<file path="config.mk">
export PLATFORM = asap7
export DESIGN_NAME = jtag_tap_core
export DESIGN_NICKNAME = d
export VERILOG_FILES = /design/src/rtl/jtag_pkg.sv /design/src/rtl/jtag_tap_fsm.sv /design/src/rtl/jtag_tap_core.sv
export SDC_FILE = /design/constraint.sdc
export NUM_CORES = 1
export LEC_CHECK = 0
export ABC_AREA = 1
export BUFFER_PORTS_ARGS = -buffer_cell BUFx2_ASAP7_75t_R
export CORE_MARGIN = 1
export CORE_UTILIZATION = 54
export CORNER = TC
export DETAILED_ROUTE_END_ITERATION = 10
export GPL_TIMING_DRIVEN = 0
export PLACE_DENSITY = 0.73
export SLEW_MARGIN = 10
export SYNTH_ARGS = -nofsm -noshare
export SYNTH_HDL_FRONTEND = slang
export SYNTH_SLANG_ARGS = --single-unit
</file>
<file path="constraint.sdc">
# times in ps, capacitances in fF
create_clock -name TCK -period 725 [get_ports TCK]
set_input_delay 145 -clock TCK [delete_from_list [all_inputs] [get_ports TCK]]
set_output_delay 145 -clock TCK [all_outputs]
set_load 5 [all_outputs]
</file>
<file path="src/rtl/jtag_pkg.sv">
// Shared TAP definitions: controller state encodings and default opcode constants.
package jtag_pkg;

  typedef enum logic [3:0] {
    StEx2Dr   = 4'h0,
    StEx1Dr   = 4'h1,
    StShDr    = 4'h2,
    StPauseDr = 4'h3,
    StSelIr   = 4'h4,
    StUpdDr   = 4'h5,
    StCapDr   = 4'h6,
    StSelDr   = 4'h7,
    StEx2Ir   = 4'h8,
    StEx1Ir   = 4'h9,
    StShIr    = 4'hA,
    StPauseIr = 4'hB,
    StRti     = 4'hC,
    StUpdIr   = 4'hD,
    StCapIr   = 4'hE,
    StTlr     = 4'hF
  } tap_state_e;

  localparam int unsigned IrWidthDefault  = 4;
  localparam int unsigned NumUserDefault  = 4;
  localparam int unsigned IdcodeWidth     = 32;
  localparam logic [31:0] IdcodeDefault   = 32'h0A5C_3001;
  localparam logic [3:0]  IrIdcodeDefault = 4'h1;
  localparam logic [3:0]  UserBaseDefault = 4'h8;

endpackage

</file>
<file path="src/rtl/jtag_tap_fsm.sv">
// IEEE 1149.1 16-state TAP controller: state register and next-state logic only.
module jtag_tap_fsm
  import jtag_pkg::*;
(
  input  logic       tck_i,
  input  logic       trst_i,
  input  logic       tms_i,
  output tap_state_e state_o
);

  tap_state_e state_q, state_d;

  always_ff @(posedge tck_i or posedge trst_i) begin
    if (trst_i) begin
      state_q <= StTlr;
    end else begin
      state_q <= state_d;
    end
  end

  always_comb begin
    state_d = StTlr;
    case (state_q)
      StTlr:     state_d = tms_i ? StTlr     : StRti;
      StRti:     state_d = tms_i ? StSelDr   : StRti;
      StSelDr:   state_d = tms_i ? StSelIr   : StCapDr;
      StCapDr:   state_d = tms_i ? StEx1Dr   : StShDr;
      StShDr:    state_d = tms_i ? StEx1Dr   : StShDr;
      StEx1Dr:   state_d = tms_i ? StUpdDr   : StPauseDr;
      StPauseDr: state_d = tms_i ? StEx2Dr   : StPauseDr;
      StEx2Dr:   state_d = tms_i ? StUpdDr   : StShDr;
      StUpdDr:   state_d = tms_i ? StSelDr   : StRti;
      StSelIr:   state_d = tms_i ? StTlr     : StCapIr;
      StCapIr:   state_d = tms_i ? StEx1Ir   : StShIr;
      StShIr:    state_d = tms_i ? StEx1Ir   : StShIr;
      StEx1Ir:   state_d = tms_i ? StUpdIr   : StPauseIr;
      StPauseIr: state_d = tms_i ? StEx2Ir   : StPauseIr;
      StEx2Ir:   state_d = tms_i ? StUpdIr   : StShIr;
      StUpdIr:   state_d = tms_i ? StSelDr   : StRti;
      default:   state_d = StTlr;
    endcase
  end

  assign state_o = state_q;

endmodule

</file>
<file path="src/rtl/jtag_tap_core.sv">
// JTAG TAP front end: controller, instruction register and decode, BYPASS/IDCODE registers,
// user register selects/strobes, and the negedge-registered TDO path.
module jtag_tap_core
  import jtag_pkg::*;
#(
  parameter int unsigned            IR_WIDTH     = IrWidthDefault,
  parameter logic [31:0]            IDCODE_VALUE = IdcodeDefault,
  parameter logic [IR_WIDTH-1:0]    IR_IDCODE    = IR_WIDTH'(IrIdcodeDefault),
  parameter logic [IR_WIDTH-1:0]    USER_BASE    = IR_WIDTH'(UserBaseDefault),
  parameter int unsigned            NUM_USER     = NumUserDefault
) (
  input  logic                TCK,
  input  logic                TRST,
  input  logic                TMS,
  input  logic                TDI,
  output logic                TDO,
  output logic                TDO_EN,
  input  logic [NUM_USER-1:0] user_tdo,
  output logic [NUM_USER-1:0] user_sel,
  output logic                capture_dr,
  output logic                shift_dr,
  output logic                update_dr,
  output logic                tap_rst,
  output logic [IR_WIDTH-1:0] ir_value,
  output logic [3:0]          tap_state
);

  // Opcode map sanity: IDCODE, the user range and the all-ones BYPASS code must not overlap.
  localparam int unsigned UserFirst = 32'(USER_BASE);
  localparam int unsigned UserLast  = UserFirst + NUM_USER - 1;
  localparam int unsigned IrAllOnes = (32'd1 << IR_WIDTH) - 1;
  localparam int unsigned IdcodeOp  = 32'(IR_IDCODE);

  if (IR_WIDTH < 2 || NUM_USER < 1 || !IDCODE_VALUE[0]) begin : g_bad_params
    $error("jtag_tap_core: illegal IR_WIDTH, NUM_USER or IDCODE_VALUE");
  end

  if ((IdcodeOp >= UserFirst && IdcodeOp <= UserLast) || UserLast >= IrAllOnes ||
      IdcodeOp == IrAllOnes) begin : g_opcode_collision
    $error("jtag_tap_core: opcode collision between IDCODE, user range and BYPASS");
  end

  tap_state_e state;

  jtag_tap_fsm u_fsm (
    .tck_i   (TCK),
    .trst_i  (TRST),
    .tms_i   (TMS),
    .state_o (state)
  );

  logic [IR_WIDTH-1:0]    ir_shift_q;
  logic [IR_WIDTH-1:0]    ir_q;
  logic                   bypass_q;
  logic [IdcodeWidth-1:0] idcode_q;
  logic                   tdo_q, tdo_en_q;
  logic                   tdo_d, tdo_en_d;
  logic                   idcode_sel, bypass_sel;
  logic [NUM_USER-1:0]    user_hit;

  // IR shift register: capture the mandatory 01 pattern, shift LSB-first.
  always_ff @(posedge TCK or posedge TRST) begin
    if (TRST) begin
      ir_shift_q <= '0;
    end else if (state == StCapIr) begin
      ir_shift_q <= IR_WIDTH'(1);
    end else if (state == StShIr) begin
      ir_shift_q <= {TDI, ir_shift_q[IR_WIDTH-1:1]};
    end
  end

  // Active IR changes on the falling edge so decode is stable for the next rising edge.
  always_ff @(negedge TCK or posedge TRST) begin
    if (TRST) begin
      ir_q <= IR_IDCODE;
    end else if (state == StTlr) begin
      ir_q <= IR_IDCODE;
    end else if (state == StUpdIr) begin
      ir_q <= ir_shift_q;
    end
  end

  always_comb begin
    user_hit = '0;
    for (int unsigned i = 0; i < NUM_USER; i++) begin
      if (ir_q == USER_BASE + IR_WIDTH'(i)) begin
        user_hit[i] = 1'b1;
      end
    end
  end

  assign idcode_sel = (ir_q == IR_IDCODE);
  assign bypass_sel = !idcode_sel && (user_hit == '0);

  always_ff @(posedge TCK or posedge TRST) begin
    if (TRST) begin
      bypass_q <= 1'b0;
    end else if (bypass_sel) begin
      if (state == StCapDr) begin
        bypass_q <= 1'b0;
      end else if (state == StShDr) begin
        bypass_q <= TDI;
      end
    end
  end

  always_ff @(posedge TCK or posedge TRST) begin
    if (TRST) begin
      idcode_q <= IDCODE_VALUE;
    end else if (idcode_sel) begin
      if (state == StCapDr) begin
        idcode_q <= IDCODE_VALUE;
      end else if (state == StShDr) begin
        idcode_q <= {TDI, idcode_q[IdcodeWidth-1:1]};
      end
    end
  end

  always_comb begin
    tdo_d    = 1'b0;
    tdo_en_d = 1'b0;
    case (state)
      StShIr: begin
        tdo_d    = ir_shift_q[0];
        tdo_en_d = 1'b1;
      end
      StShDr: begin
        tdo_en_d = 1'b1;
        if (idcode_sel) begin
          tdo_d = idcode_q[0];
        end else if (bypass_sel) begin
          tdo_d = bypass_q;
        end else begin
          tdo_d = |(user_hit & user_tdo);
        end
      end
      default: ;
    endcase
  end

  always_ff @(negedge TCK or posedge TRST) begin
    if (TRST) begin
      tdo_q    <= 1'b0;
      tdo_en_q <= 1'b0;
    end else begin
      tdo_q    <= tdo_d;
      tdo_en_q <= tdo_en_d;
    end
  end

  assign TDO        = tdo_q;
  assign TDO_EN     = tdo_en_q;
  assign user_sel   = user_hit;
  assign capture_dr = (state == StCapDr);
  assign shift_dr   = (state == StShDr);
  assign update_dr  = (state == StUpdDr);
  assign tap_rst    = (state == StTlr);
  assign ir_value   = ir_q;
  assign tap_state  = state;

endmodule

</file>
<file path="asap7_excerpts/config.mk">
# From asap7/config.mk (excerpt)
# The design's config.mk overrides what is set with ?=.
export DONT_USE_CELLS          = *x1p*_ASAP7* *xp*_ASAP7*
export DONT_USE_CELLS          += SDF* ICG*
export MIN_ROUTING_LAYER       ?= M2
export MIN_CLK_ROUTING_LAYER   ?= M4
export MAX_ROUTING_LAYER       ?= M7
</file>
<file path="asap7_excerpts/tech.lef">
# From asap7/lef/asap7_tech_1x_201209.lef (excerpt)
LAYER M2
  TYPE ROUTING ;
  DIRECTION HORIZONTAL ;
  WIDTH 0.018 ;
  PITCH 0.045 0.036 ;
END M2
LAYER M3
  TYPE ROUTING ;
  DIRECTION VERTICAL ;
  PITCH 0.036 ;
  WIDTH 0.018 ;
END M3
LAYER M4
  TYPE ROUTING ;
  DIRECTION HORIZONTAL ;
  PITCH 0.048 ;
  WIDTH 0.024 ;
END M4
LAYER M5
  TYPE ROUTING ;
  DIRECTION VERTICAL ;
  PITCH 0.048 ;
  WIDTH 0.024 ;
END M5
LAYER M6
  TYPE ROUTING ;
  DIRECTION HORIZONTAL ;
  PITCH 0.064 ;
  WIDTH 0.032 ;
END M6
LAYER M7
  TYPE ROUTING ;
  DIRECTION VERTICAL ;
  PITCH 0.064 ;
  WIDTH 0.032 ;
  TYPE ROUTING ;
  DIRECTION VERTICAL ;
END M7
# From asap7/lef/asap7sc7p5t_28_R_1x_220121a.lef (excerpt)
SITE asap7sc7p5t
  CLASS CORE ;
  SIZE 0.054 BY 0.270 ;
END asap7sc7p5t
</file>
<file path="asap7_excerpts/setRC.tcl">
# From asap7/setRC.tcl (excerpt)
# kohm/um and fF/um, for estimates until the routed wires are extracted.
set_layer_rc -layer M2 -resistance 4.62311E-02 -capacitance 1.84542E-01
set_layer_rc -layer M3 -resistance 3.63251E-02 -capacitance 1.53955E-01
set_layer_rc -layer M4 -resistance 2.03083E-02 -capacitance 1.89434E-01
set_layer_rc -layer M5 -resistance 1.93005E-02 -capacitance 1.71593E-01
set_layer_rc -layer M6 -resistance 1.18619E-02 -capacitance 1.76146E-01
set_layer_rc -layer M7 -resistance 1.25311E-02 -capacitance 1.47030E-01
set_wire_rc -signal -resistance 3.23151E-02 -capacitance 1.73323E-01
set_wire_rc -clock -resistance 5.13971E-02 -capacitance 1.44549E-01
</file>
<file path="asap7_excerpts/cells.lib">
/* An excerpt, not the whole library; the values are those that the flow read. Cells: for some kinds
   of gate, the type with the most total area after synthesis (run 1). The tables are samples, cut
   to their first index points. Units and nominal conditions, the same in each file, are given once.
   Everything else is left out. */
/* asap7/lib/NLDM/asap7sc7p5t_INVBUF_RVT_TT_nldm_220122.lib.gz */
library (asap7sc7p5t_INVBUF_RVT_TT_nldm_211120) {
  delay_model : table_lookup;
  capacitive_load_unit (1,ff);
  leakage_power_unit : "1pW";
  time_unit : "1ps";
  voltage_unit : "1V";
  input_threshold_pct_fall : 50;
  input_threshold_pct_rise : 50;
  nom_temperature : 25;
  nom_voltage : 0.7;
  output_threshold_pct_fall : 50;
  output_threshold_pct_rise : 50;
  slew_lower_threshold_pct_fall : 10;
  slew_lower_threshold_pct_rise : 10;
  slew_upper_threshold_pct_fall : 90;
  slew_upper_threshold_pct_rise : 90;
  operating_conditions (PVT_0P7V_25C) {
    process : 1;
    temperature : 25;
    voltage : 0.7;
  }
  cell (INVx1_ASAP7_75t_R) {
    area : 0.04374;
    leakage_power () {
      value : 51.1588;
    }
    pin (Y) {
      direction : output;
      function : "!A";
    }
    pin (A) {
      direction : input;
      capacitance : 0.619928;
    }
  }
}
/* asap7/lib/NLDM/asap7sc7p5t_OA_RVT_TT_nldm_211120.lib.gz */
library (asap7sc7p5t_OA_RVT_TT_nldm_211120) {
  power_lut_template (power_template_7x7_x1) {
    variable_1 : input_transition_time;
    variable_2 : total_output_net_capacitance;
  }
  cell (OAI22x1_ASAP7_75t_R) {
    area : 0.1458;
    leakage_power () {
      value : 175.944;
    }
    pin (Y) {
      direction : output;
      function : "(!A1 * !A2) + (!B1 * !B2)";
      internal_power () {
        related_pin : "B2";
        when : "(!A1 * A2 * !B1)";
        rise_power (power_template_7x7_x1) {
          index_1 ("5, 10");
          index_2 ("0.72, 1.44");
          values ( \
            "0.38288, 0.383716", \
            "0.376819, 0.376965" \
          );
        }
      }
    }
    pin (A1) {
      direction : input;
      capacitance : 1.07027;
    }
    pin (A2) {
      direction : input;
      capacitance : 1.2082;
    }
    pin (B1) {
      direction : input;
      capacitance : 0.978748;
    }
    pin (B2) {
      direction : input;
      capacitance : 1.12179;
    }
  }
}
/* asap7/lib/NLDM/asap7sc7p5t_SEQ_RVT_TT_nldm_220123.lib */
library (asap7sc7p5t_SEQ_RVT_TT_nldm_220123) {
  power_lut_template (passive_power_template_7x1) {
    variable_1 : input_transition_time;
  }
  cell (DFFASRHQNx1_ASAP7_75t_R) {
    area : 0.37908;
    leakage_power () {
      value : 288.555;
    }
    pin (QN) {
      direction : output;
      function : "IQN";
    }
    pin (CLK) {
      direction : input;
      capacitance : 0.462899;
      internal_power () {
        when : "(!D * !RESETN * !SETN * !QN)";
        rise_power (passive_power_template_7x1) {
          index_1 ("5, 10, 20");
          values ( \
            "0.267014, 0.264108, 0.259228" \
          );
        }
      }
    }
    pin (D) {
      direction : input;
      capacitance : 0.561679;
    }
    pin (RESETN) {
      direction : input;
      capacitance : 0.73979;
    }
    pin (SETN) {
      direction : input;
      capacitance : 1.07945;
    }
    ff (IQN,IQNN) {
      clear : "!SETN";
      clocked_on : "CLK";
      next_state : "!D";
      preset : "!RESETN";
    }
  }
}
</file>
# [The excerpt's cells in the synthesized netlist (run 1)]
[synth_cell_usage] lib_cell="DFFASRHQNx1" count=47 total_area_um2=17.817
[synth_cell_usage] lib_cell="OAI22x1" count=23 total_area_um2=3.353
[synth_cell_usage] lib_cell="INVx1" count=33 total_area_um2=1.443
[synth_cell_usage] lib_cell="other types (24)" count=90 total_area_um2=9.987
[synth_cell_usage] lib_cell="all cells" count=193 total_area_um2=32.601

==> metrics.txt, run 1 <==
die area=95.43 um^2; Seq/Total Area, Yosys=54.65%; Cells after DPL=between 300 and 400; crit path launch type=flop; Final Non-Filler Cells=348; Final Hold Viols=0; worst hold-check path type=flop to flop; Pleak=28.73 nW; via count=between 2000 and 2500; Peak supply drop=1.852 mV; ANT nets after route=0; final worst setup slack=-6.629 ps; post-route cell area=41.36 um^2; Sink Count=47; largest net degree at the start of global routing=26; cells on worst reg2reg path=8; Hold Path Depth=1; synth top area cells=DFFASRHQNx1 (55%), OAI22x1 (10%), INVx1 (4.4%); final wirelength=525 um; Synth area leader=DFFASRHQNx1; TritonRoute pass-1 iters=3; R2R Path End=idcode_q[23]; M4 Track Usage GR=under 10%; Synth Instances=between 150 and 200; switching share of power=43.29%; Initial Util=55.84%; Seq pwr share=36.8%; CTS Buffer Depth=2; vias per cell=5.954; Setup Viol. Count Final=3; cts bufs inserted=5; Final nets=299; Clk Latency, worst-skew pair=about 70 ps; Clock Power Share=14.1%; gr usage total=7.100%; # IOs=26; CTS Root Cell=BUFx2; First DRT Iteration DRCs=46; RR Startpoint=ir_value[2]; Wirelength per Cell=1.509 um; mapped cell area=approximately 33 um^2; FF+latch count, synth=47; Comb pwr share=about half; P_int=181.2 uW; busiest grt layer=M2; Tightest Pin Transition=between 100 and 150 ps; RSZ-0062 raised after global routing=yes; share of layout cells above drive strength 1=32.19%; first-pass GRT wire length=approximately 890 um; mean post-synth cell area=0.1689 um^2; worst path required time=580 ps; max_cap viols=0; FP Rows=28; failing checks=setup timing; DR DRC count=0; GRT M3 Usage=13.92%; die height=9.769 um; number of hold buffers added after CTS=0; CP endpoint kind=output pin; Synth top area share=54.65%; Max Slew Vio Count=0; Die X=9.769 um; NetSw=138.4 uW; Worst Min Path Start=idcode_q[27]; Yosys cell types=27; clk slew on worst S/H paths=49 ps; status=finished, violations left; placer congestion estimate=about 0.55; reg2reg setup slack=approximately 88 ps; Cell Pwr Density=7727 nW/um^2; PortBufs=25; Yosys Warn Count=1; Worst slew margin=about two thirds; CP max FO=2; Detail Placement HPWL=372.1 um; Core Footprint=58.38 um^2; CTS tree=done; placed cell areas=about 38 um^2; M2 usage=between 15 and 20%; antenna cells=0; Synth-to-Final Area Change=26.88%; WS Path Type=flop to output pin; CP Data Arrival Time=587 ps; grt total ovfl=0; worst hold endpoint=idcode_q[26]; H-tree depth=2; vias in the first global route=1944; Final Skew=19.62 ps
==> logic make-up (layout without fill, tap and decap cells) <==
family | Yosys count | after routing | synth area share (%)
and+or+nand+nor | 49 | 49 | 15.97
other | 1 | 47 | 0.1342
buffers and inverters | 47 | 100 | 8.855
DFF | 47 | 47 | 54.65
AOI/OAI and AO/OA | 49 | 49 | 20.39
==> power groups by stage <==
| stage | combinational [mW] | clock, mW | sequential (mW) |
|---|---|---|---|
| floorplan | 0.118 | 0.00219 | 0.120 |
| global placement | 0.137 | 0.00219 | 0.122 |
| detailed placement | 0.139 | 0.00219 | 0.122 |
| CTS | 0.156 | 0.0450 | 0.118 |
| global route | 0.164 | 0.0481 | 0.119 |
| finish | 0.157 | 0.0451 | 0.118 |
==> per-stage QoR <==
stage	setup TNS, ps	hold WS (ps)	power (mW)	worst slack, ps	util [%]
after global placement	-47.87	55.95	0.2614	-47.87	65.21
after floorplan	0	54.19	0.2406	14.21	-
after global routing	-48.85	49.72	0.3316	-14.41	70.85
final	-16.10	46.33	0.3196	-6.629	70.85
after CTS	-5.561	48.25	0.3184	-3.111	70.48
after detailed placement	0	56.74	0.2634	37.71	65.78
==> area by class of cell <==
| class | count | area (um^2) |
|---|---|---|
| sequential | 47 | 17.82 |
| fill | 309 | 17.01 |
| multi-input combinational | 98 | 12.15 |
| timing repair buffer | 40 | 3.616 |
| tie | 47 | 2.056 |
| inverter | 37 | 1.793 |
| tap | 56 | 1.633 |
| buffer | 9 | 1.079 |
| clock inverter | 8 | 0.6561 |
| clock buffer | 6 | 0.5686 |
==> registers in the layout (all words and copies together) (netlist names) <==
register and flops:
bypass_q 1, idcode_q 32, u_fsm.state_o 4, ir_value 4
ir_shift_q 4, TDO 1, TDO_EN 1
==> worst max-delay path, stage by stage (launching register included) <==
cell         delay [ps]
DFFASRHQNx1          70
BUFx3                32
NOR2x2               12
AND2x4               20
BUFx6f               18
==> how the worst max path moves through the flow <==
stage	startpoint	to	slack (ps)	cells after the start
5_1_grt	ir_value[1]	user_sel[3]	-14	4
6_report	ir_value[1]	user_sel[3]	-7	4
3_5_place_dp	ir_value[2]	user_sel[1]	38	4
3_3_place_gp	TRST	ir_value[0]	-48	2
2_1_floorplan	TRST	ir_value[0]	14	1
4_1_cts	ir_value[1]	user_sel[3]	-3	4
==> metal layers <==
layer	wire length, um	share of wire, %
M3	266	51
M5	16	3.0
M2	201	38
M7	0	0
M6	0	0
M4	41	7.8
==> layout by cell type, fill, tap and decap left out, types with 2 or more instances in the layout <==
cell type / count
OAI22x1: 23
OA22x2: 9
NAND3x1: 5
NOR2x2: 5
AND2x2: 6
TIEHIx1: 47
AND2x4: 2
OR3x1: 4
NAND2x2: 5
NOR2x1: 8
NOR3x1: 2
INVx2: 4
BUFx3: 20
OAI21x1: 5
OA21x2: 3
AO22x1: 3
INVx1: 36
DFFASRHQNx1: 47
BUFx6f: 8
NAND2x1: 6
BUFx2: 25
AO32x1: 3
INVx3: 3
AND3x1: 6
==> Yosys cell counts, drive strengths merged <==
library cell  instances
AO32                  3
AOI21                 1
NAND2                11
NAND3                 5
NOR2                 13
TIEHI                 1
DFFASRHQN            47
OA21                  3
OAI21                 5
INV                  38
AO22                  3
AND2                  8
OA22                  9
AOI22                 1
AND3                  6
NOR3                  2
AO21                  1
OAI22                23
BUF                   9
OR3                   4
==> repair_timing <==
item	4_1_cts	5_1_grt
gates resized for setup	11	4
pin swaps	7	5
setup endpoints to repair	4	5
setup buffers	13	1
No activity file was read; power rests on OpenSTA's default activity.
==> run 2: changes to the inputs <==
- CORE_ASPECT_RATIO: not set -> 1.2
- CTS_CLUSTER_DIAMETER: not set -> 30
- SLEW_MARGIN: 10 -> 30
==> metrics.txt, run 2 (synthesis gave the netlist of run 1 again) <==
Fill cells=330 (+6.8%); Max Slew Vio Count=0 (unchanged); CTS tree=done; WS Path Type=flop to output pin; Worst Min Path Start=idcode_q[27]; die area=95.56 um^2 (+0.13%); M3 WL post-DR=274 um (+3.0%); via count=2047 (-1.2%); Largest Register=idcode_q; placed cell areas=38.78 um^2 (+0.99%); DR DRC count=0 (unchanged); Buf+Inv Stages, Crit Path=2 (unchanged); final wirelength=514 um (-2.1%); placer congestion estimate=0.5427 (-0.99%); critical path, cell by cell=BUFx3, NOR2x2, AND2x4, BUFx6f; CP max stage cell=DFFASRHQNx1; Setup Viol. Count Final=3 (unchanged); Pleak=27.99 nW (-2.6%); RSZ-0062 raised after global routing=yes; M4 routed WL=43 um (+4.9%); Sink Count=47 (unchanged); Worst Setup SP=ir_value[1]; CP max FO=2 (unchanged); TritonRoute pass-1 iters=2 (-1); DRT M2 WL=177 um (-12%); number of hold buffers added after CTS=0 (unchanged); antenna cells=0 (unchanged); CTS Root Cell=BUFx2; number of flip-flops in the largest register=32 (unchanged); most frequent cells in the layout=DFFASRHQNx1 (47), TIEHIx1 (47), INVx1 (36), BUFx2 (27), OAI22x1 (23); Cell Pwr Density=7590 nW/um^2 (-1.8%); clk slew on worst S/H paths=39 ps (-10 ps); worst hold-check path type=flop to flop; Final Non-Filler Cells=351 (+0.86%); Die X=9.092 um (-6.9%); CP top delay family=flip-flops; largest net degree at the start of global routing=20 (-23%); CP endpoint kind=output pin; Clk Latency, worst-skew pair=68 ps (-4 ps); CTS Buffer Depth=2 (unchanged); FP Rows=31 (+11%); status=finished, violations left; post-route cell area=41.06 um^2 (-0.74%); failing checks=setup timing; # IOs=26 (unchanged); worst slack, placed=37.27 ps (-0.4448 ps); Worst slew margin=76.34% (+11 points); Detail Placement HPWL=375.5 um (+0.91%); ANT nets after route=0 (unchanged); First DRT Iteration DRCs=33 (-28%); cts bufs inserted=5 (unchanged); crit path launch type=flop; share of layout cells above drive strength 1=31.49% (-0.70 points); grt total ovfl=0 (unchanged); H-tree depth=2 (unchanged); setup TNS=-2.871 ps (+13.23 ps); final worst setup slack=-1.158 ps (+5.471 ps); biggest cell delay along the critical path=68 ps (-2 ps); CP Data Arrival Time=581 ps (-5 ps); Final Skew=18.40 ps (-1.219 ps); Synth-to-Final Area Change=25.94%; PortBufs=25 (unchanged); die height=10.51 um (+7.6%); Peak supply drop=1.487 mV (-20%); Final Hold Viols=0 (unchanged); Final nets=296 (-1.0%); RR Startpoint=ir_value[2]; first-pass GRT wire length=875 um (-2.1%); Fin Hold WS=49.75 ps (+3.417 ps); max_cap viols=0 (unchanged); gr usage total=7.169% (+0.069 points); Cells after DPL=328 (+2.2%); worst path required time=580 ps (about the same); vias in the first global route=1995 (+2.6%); Initial Util=55.48% (-0.36 points); Core Footprint=58.76 um^2 (+0.65%); Tightest Pin Transition=75.70 ps (-35.67 ps); Wirelength per Cell=1.464 um (-2.9%); vias per cell=5.832 (-2.1%)
[run 2: changes by cell type in the layout (fill, tap and decap cells not counted)]
cell	before	now
BUFx16f	1	0
NOR2x1	8	7
BUFx4f	0	1
NAND2x2	5	4
BUFx2	25	27
NAND2x1	6	7
NOR2x2	5	6
BUFx10	1	0
INVx3	3	2
BUFx12f	0	2
BUFx3	20	16
CKINVDCx5p33	1	0
[run 2: report_power, final]
part	total, mW	internal, mW	switching [mW]
combinational	0.156	0.0655	0.0900
sequential	0.117	0.0985	0.0188
clock	0.0388	0.0136	0.0252
total	0.312	0.178	0.134
[run 2: layout make-up]
type | instances | area (um^2) | area share, %
Sequential cell | 47 | 17.82 | 43.39
Multi-Input combinational cell | 98 | 12.15 | 29.58
Timing Repair Buffer | 37 | 3.470 | 8.452
Tie cell | 47 | 2.056 | 5.007
Tap cell | 62 | 1.808 | 4.403
Inverter | 37 | 1.793 | 4.368
Buffer | 9 | 1.079 | 2.628
Clock buffer | 8 | 0.6269 | 1.527
Clock inverter | 6 | 0.2624 | 0.6392
[run 2: stage by stage]
stage          power (mW)  utilization, %
2_1_floorplan      0.2406               -
3_3_place_gp       0.2617           65.09
3_5_place_dp       0.2631           66.01
4_1_cts            0.3078           69.11
5_1_grt            0.3230           69.88
6_report           0.3116           69.88
[run 2: repair_timing]
action | CTS | global route
setup buffers | 8 | 2
pin swaps | 2 | 5
gates resized for setup | 8 | 7
setup endpoints to repair | 4 | 5
[run 2: metal layers]
metal	up-vias	global-route usage (%)	share of wire, %
M7	-	0	0
M6	0	0	0
M5	0	2.410	3.5
M4	19	2.732	8.4
M3	91	14.82	53
M2	1156	15.15	34
M1	781	-	-
[run 2: path summary, 6_finish.rpt]
check	slack (ps)	depth (start not counted)	endpoint
max reg2reg	89	8	idcode_q[7]
max	-1	4	user_sel[3]
min reg2reg	50	1	idcode_q[26]
min	50	1	idcode_q[26]
max in group asynchronous	235	2	ir_value[0]
min in group asynchronous	92	2	ir_shift_q[0]
==> run 3: changes to the inputs <==
- CORE_UTILIZATION: 54 -> 63
- PLACE_DENSITY: 0.73 -> 0.83
==> metrics.txt, run 3 (synthesis gave the netlist of run 1 again) <==
FP Rows=28 (-9.7%); Cell Pwr Density=7765 nW/um^2 (+2.3%); total power=316.1 uW (+1.4%); antenna cells=0 (unchanged); # IOs=26 (unchanged); Peak supply drop=1.692 mV (+14%); Final nets=296 (unchanged); CP max FO=2 (unchanged); CTS Root Cell=BUFx2; DR DRC count=0 (unchanged); Die X=8.566 um (-5.8%); reg2reg setup slack=82 ps (-7 ps); largest net degree at the start of global routing=21 (+5.0%); status=finished, violations left; Tightest Pin Transition=81.27 ps (+5.567 ps); ANT nets after route=0 (unchanged); die area=84.62 um^2 (-11%); CTS tree=done; PortBufs=25 (unchanged); H-tree depth=2 (unchanged); most frequent cells in the layout=DFFASRHQNx1 (47), TIEHIx1 (47), INVx1 (36), BUFx2 (26), OAI22x1 (23); Sink Count=47 (unchanged); Final Hold Viols=0 (unchanged); Core Footprint=49.40 um^2 (-16%); max_cap viols=0 (unchanged); Initial Util=66.00% (+11 points); switching share of power=43.45% (+0.46 points); vias in the first global route=2074 (+4.0%); Detail Placement HPWL=390 um (+3.9%); cts bufs inserted=5 (unchanged); share of layout cells above drive strength 1=31.14% (-0.35 points); Setup Viol. Count Final=3 (unchanged); RSZ-0062 raised after global routing=yes; P_int=178.7 uW (+0.62%); NetSw=137.3 uW (+2.5%); Worst slew margin=74.60% (-1.7 points); crit path launch type=flop; Final Skew=19.76 ps (+1.358 ps); die height=9.879 um (-6.0%); First DRT Iteration DRCs=28 (-15%); Comb pwr share=49.6% (-0.3 points); WS Path Type=flop to output pin; Cells after DPL=322 (-1.8%); CTS Buffer Depth=2 (unchanged); worst path required time=580 ps (about the same); worst slack, placed=38.17 ps (+0.8981 ps); CP endpoint kind=output pin; cells on worst reg2reg path=8 (unchanged); first-pass GRT wire length=939 um (+7.3%); placed cell areas=38.49 um^2 (-0.75%); Synth-to-Final Area Change=24.87%; Wirelength per Cell=1.609 um (+9.9%); final wirelength=555 um (+8.0%); Fin Hold WS=48.93 ps (-0.8156 ps); Clock Power Share=13.2% (+0.7 points); Final Non-Filler Cells=345 (-1.7%); placer congestion estimate=0.5477 (+0.92%); clk slew on worst S/H paths=43 ps (+4 ps); final core utilization=82.41% (+13 points); Clk Latency, worst-skew pair=70 ps (+2 ps); Seq pwr share=37.2% (-0.4 points); TritonRoute pass-1 iters=4 (+2); worst hold-check path type=flop to flop; final worst setup slack=-5.383 ps (-4.225 ps); Hold Path Depth=1 (unchanged); CP Data Arrival Time=585 ps (+4 ps); number of flip-flops in the largest register=32 (unchanged); Pleak=27.68 nW (-1.1%); post-route cell area=40.71 um^2 (-0.85%); gr usage total=8.477% (+1.3 points); Largest Register=idcode_q; failing checks=setup timing; grt total ovfl=0 (unchanged); via count=2123 (+3.7%); setup TNS=-10.24 ps (-7.364 ps); vias per cell=6.154 (+5.5%); Max Slew Vio Count=0 (unchanged)
==> run 3: cell types whose count changed in the layout (fill, tap and decap cells not counted), sizes merged <==
| cell | previous run | this run |
|---|---|---|
| INV | 43 | 44 |
| BUF | 54 | 53 |
==> run 3: worst max-delay path, cell delays in order (launching register included) <==
cell	delay, ps
DFFASRHQNx1	69
BUFx3	31
NOR2x2	12
AND2x2	22
BUFx6f	19
==> run 3: path summary, 6_finish.rpt <==
path                               from            to
min reg2reg                idcode_q[12]  idcode_q[11]
min in group asynchronous          TRST   idcode_q[4]
max                         ir_value[1]   user_sel[3]
max in group asynchronous          TRST   ir_value[0]
max reg2reg                 ir_value[2]   idcode_q[1]
min                        idcode_q[12]  idcode_q[11]
==> run 3: final cells by class <==
type,instances,area [um^2]
tie,47,2.056
buffer,9,1.079
fill,202,8.690
multi-input combinational,98,12.03
timing repair buffer,37,3.353
clock buffer,7,0.6124
tap,56,1.633
inverter,37,1.793
sequential,47,17.82
clock inverter,7,0.3353
==> run 3: power groups by stage <==
| stage | Sequential (mW) | Clock [mW] | Combinational (mW) |
|---|---|---|---|
| 2_1_floorplan | 0.120 | 0.00219 | 0.118 |
| 3_3_place_gp | 0.122 | 0.00219 | 0.137 |
| 3_5_place_dp | 0.122 | 0.00219 | 0.139 |
| 4_1_cts | 0.117 | 0.0416 | 0.153 |
| 5_1_grt | 0.119 | 0.0443 | 0.163 |
| 6_report | 0.118 | 0.0416 | 0.157 |
==> run 3: what timing repair did <==
action | CTS | global route
hold buffers | 0 | 0
gates resized for setup | 10 | 3
endpoints found under the setup margin | 4 | 5
pin swaps | 4 | 1
setup buffers | 9 | 1
==> run 3: per-layer routing <==
metal  GRT usage, %  wire, um  up-vias
M3            19.36       312      128
M5            2.719        17        0
M6                0         0        0
M2            16.50       183     1190
M1                -         -      781
M4            2.416        41       24
M7                0         0        -
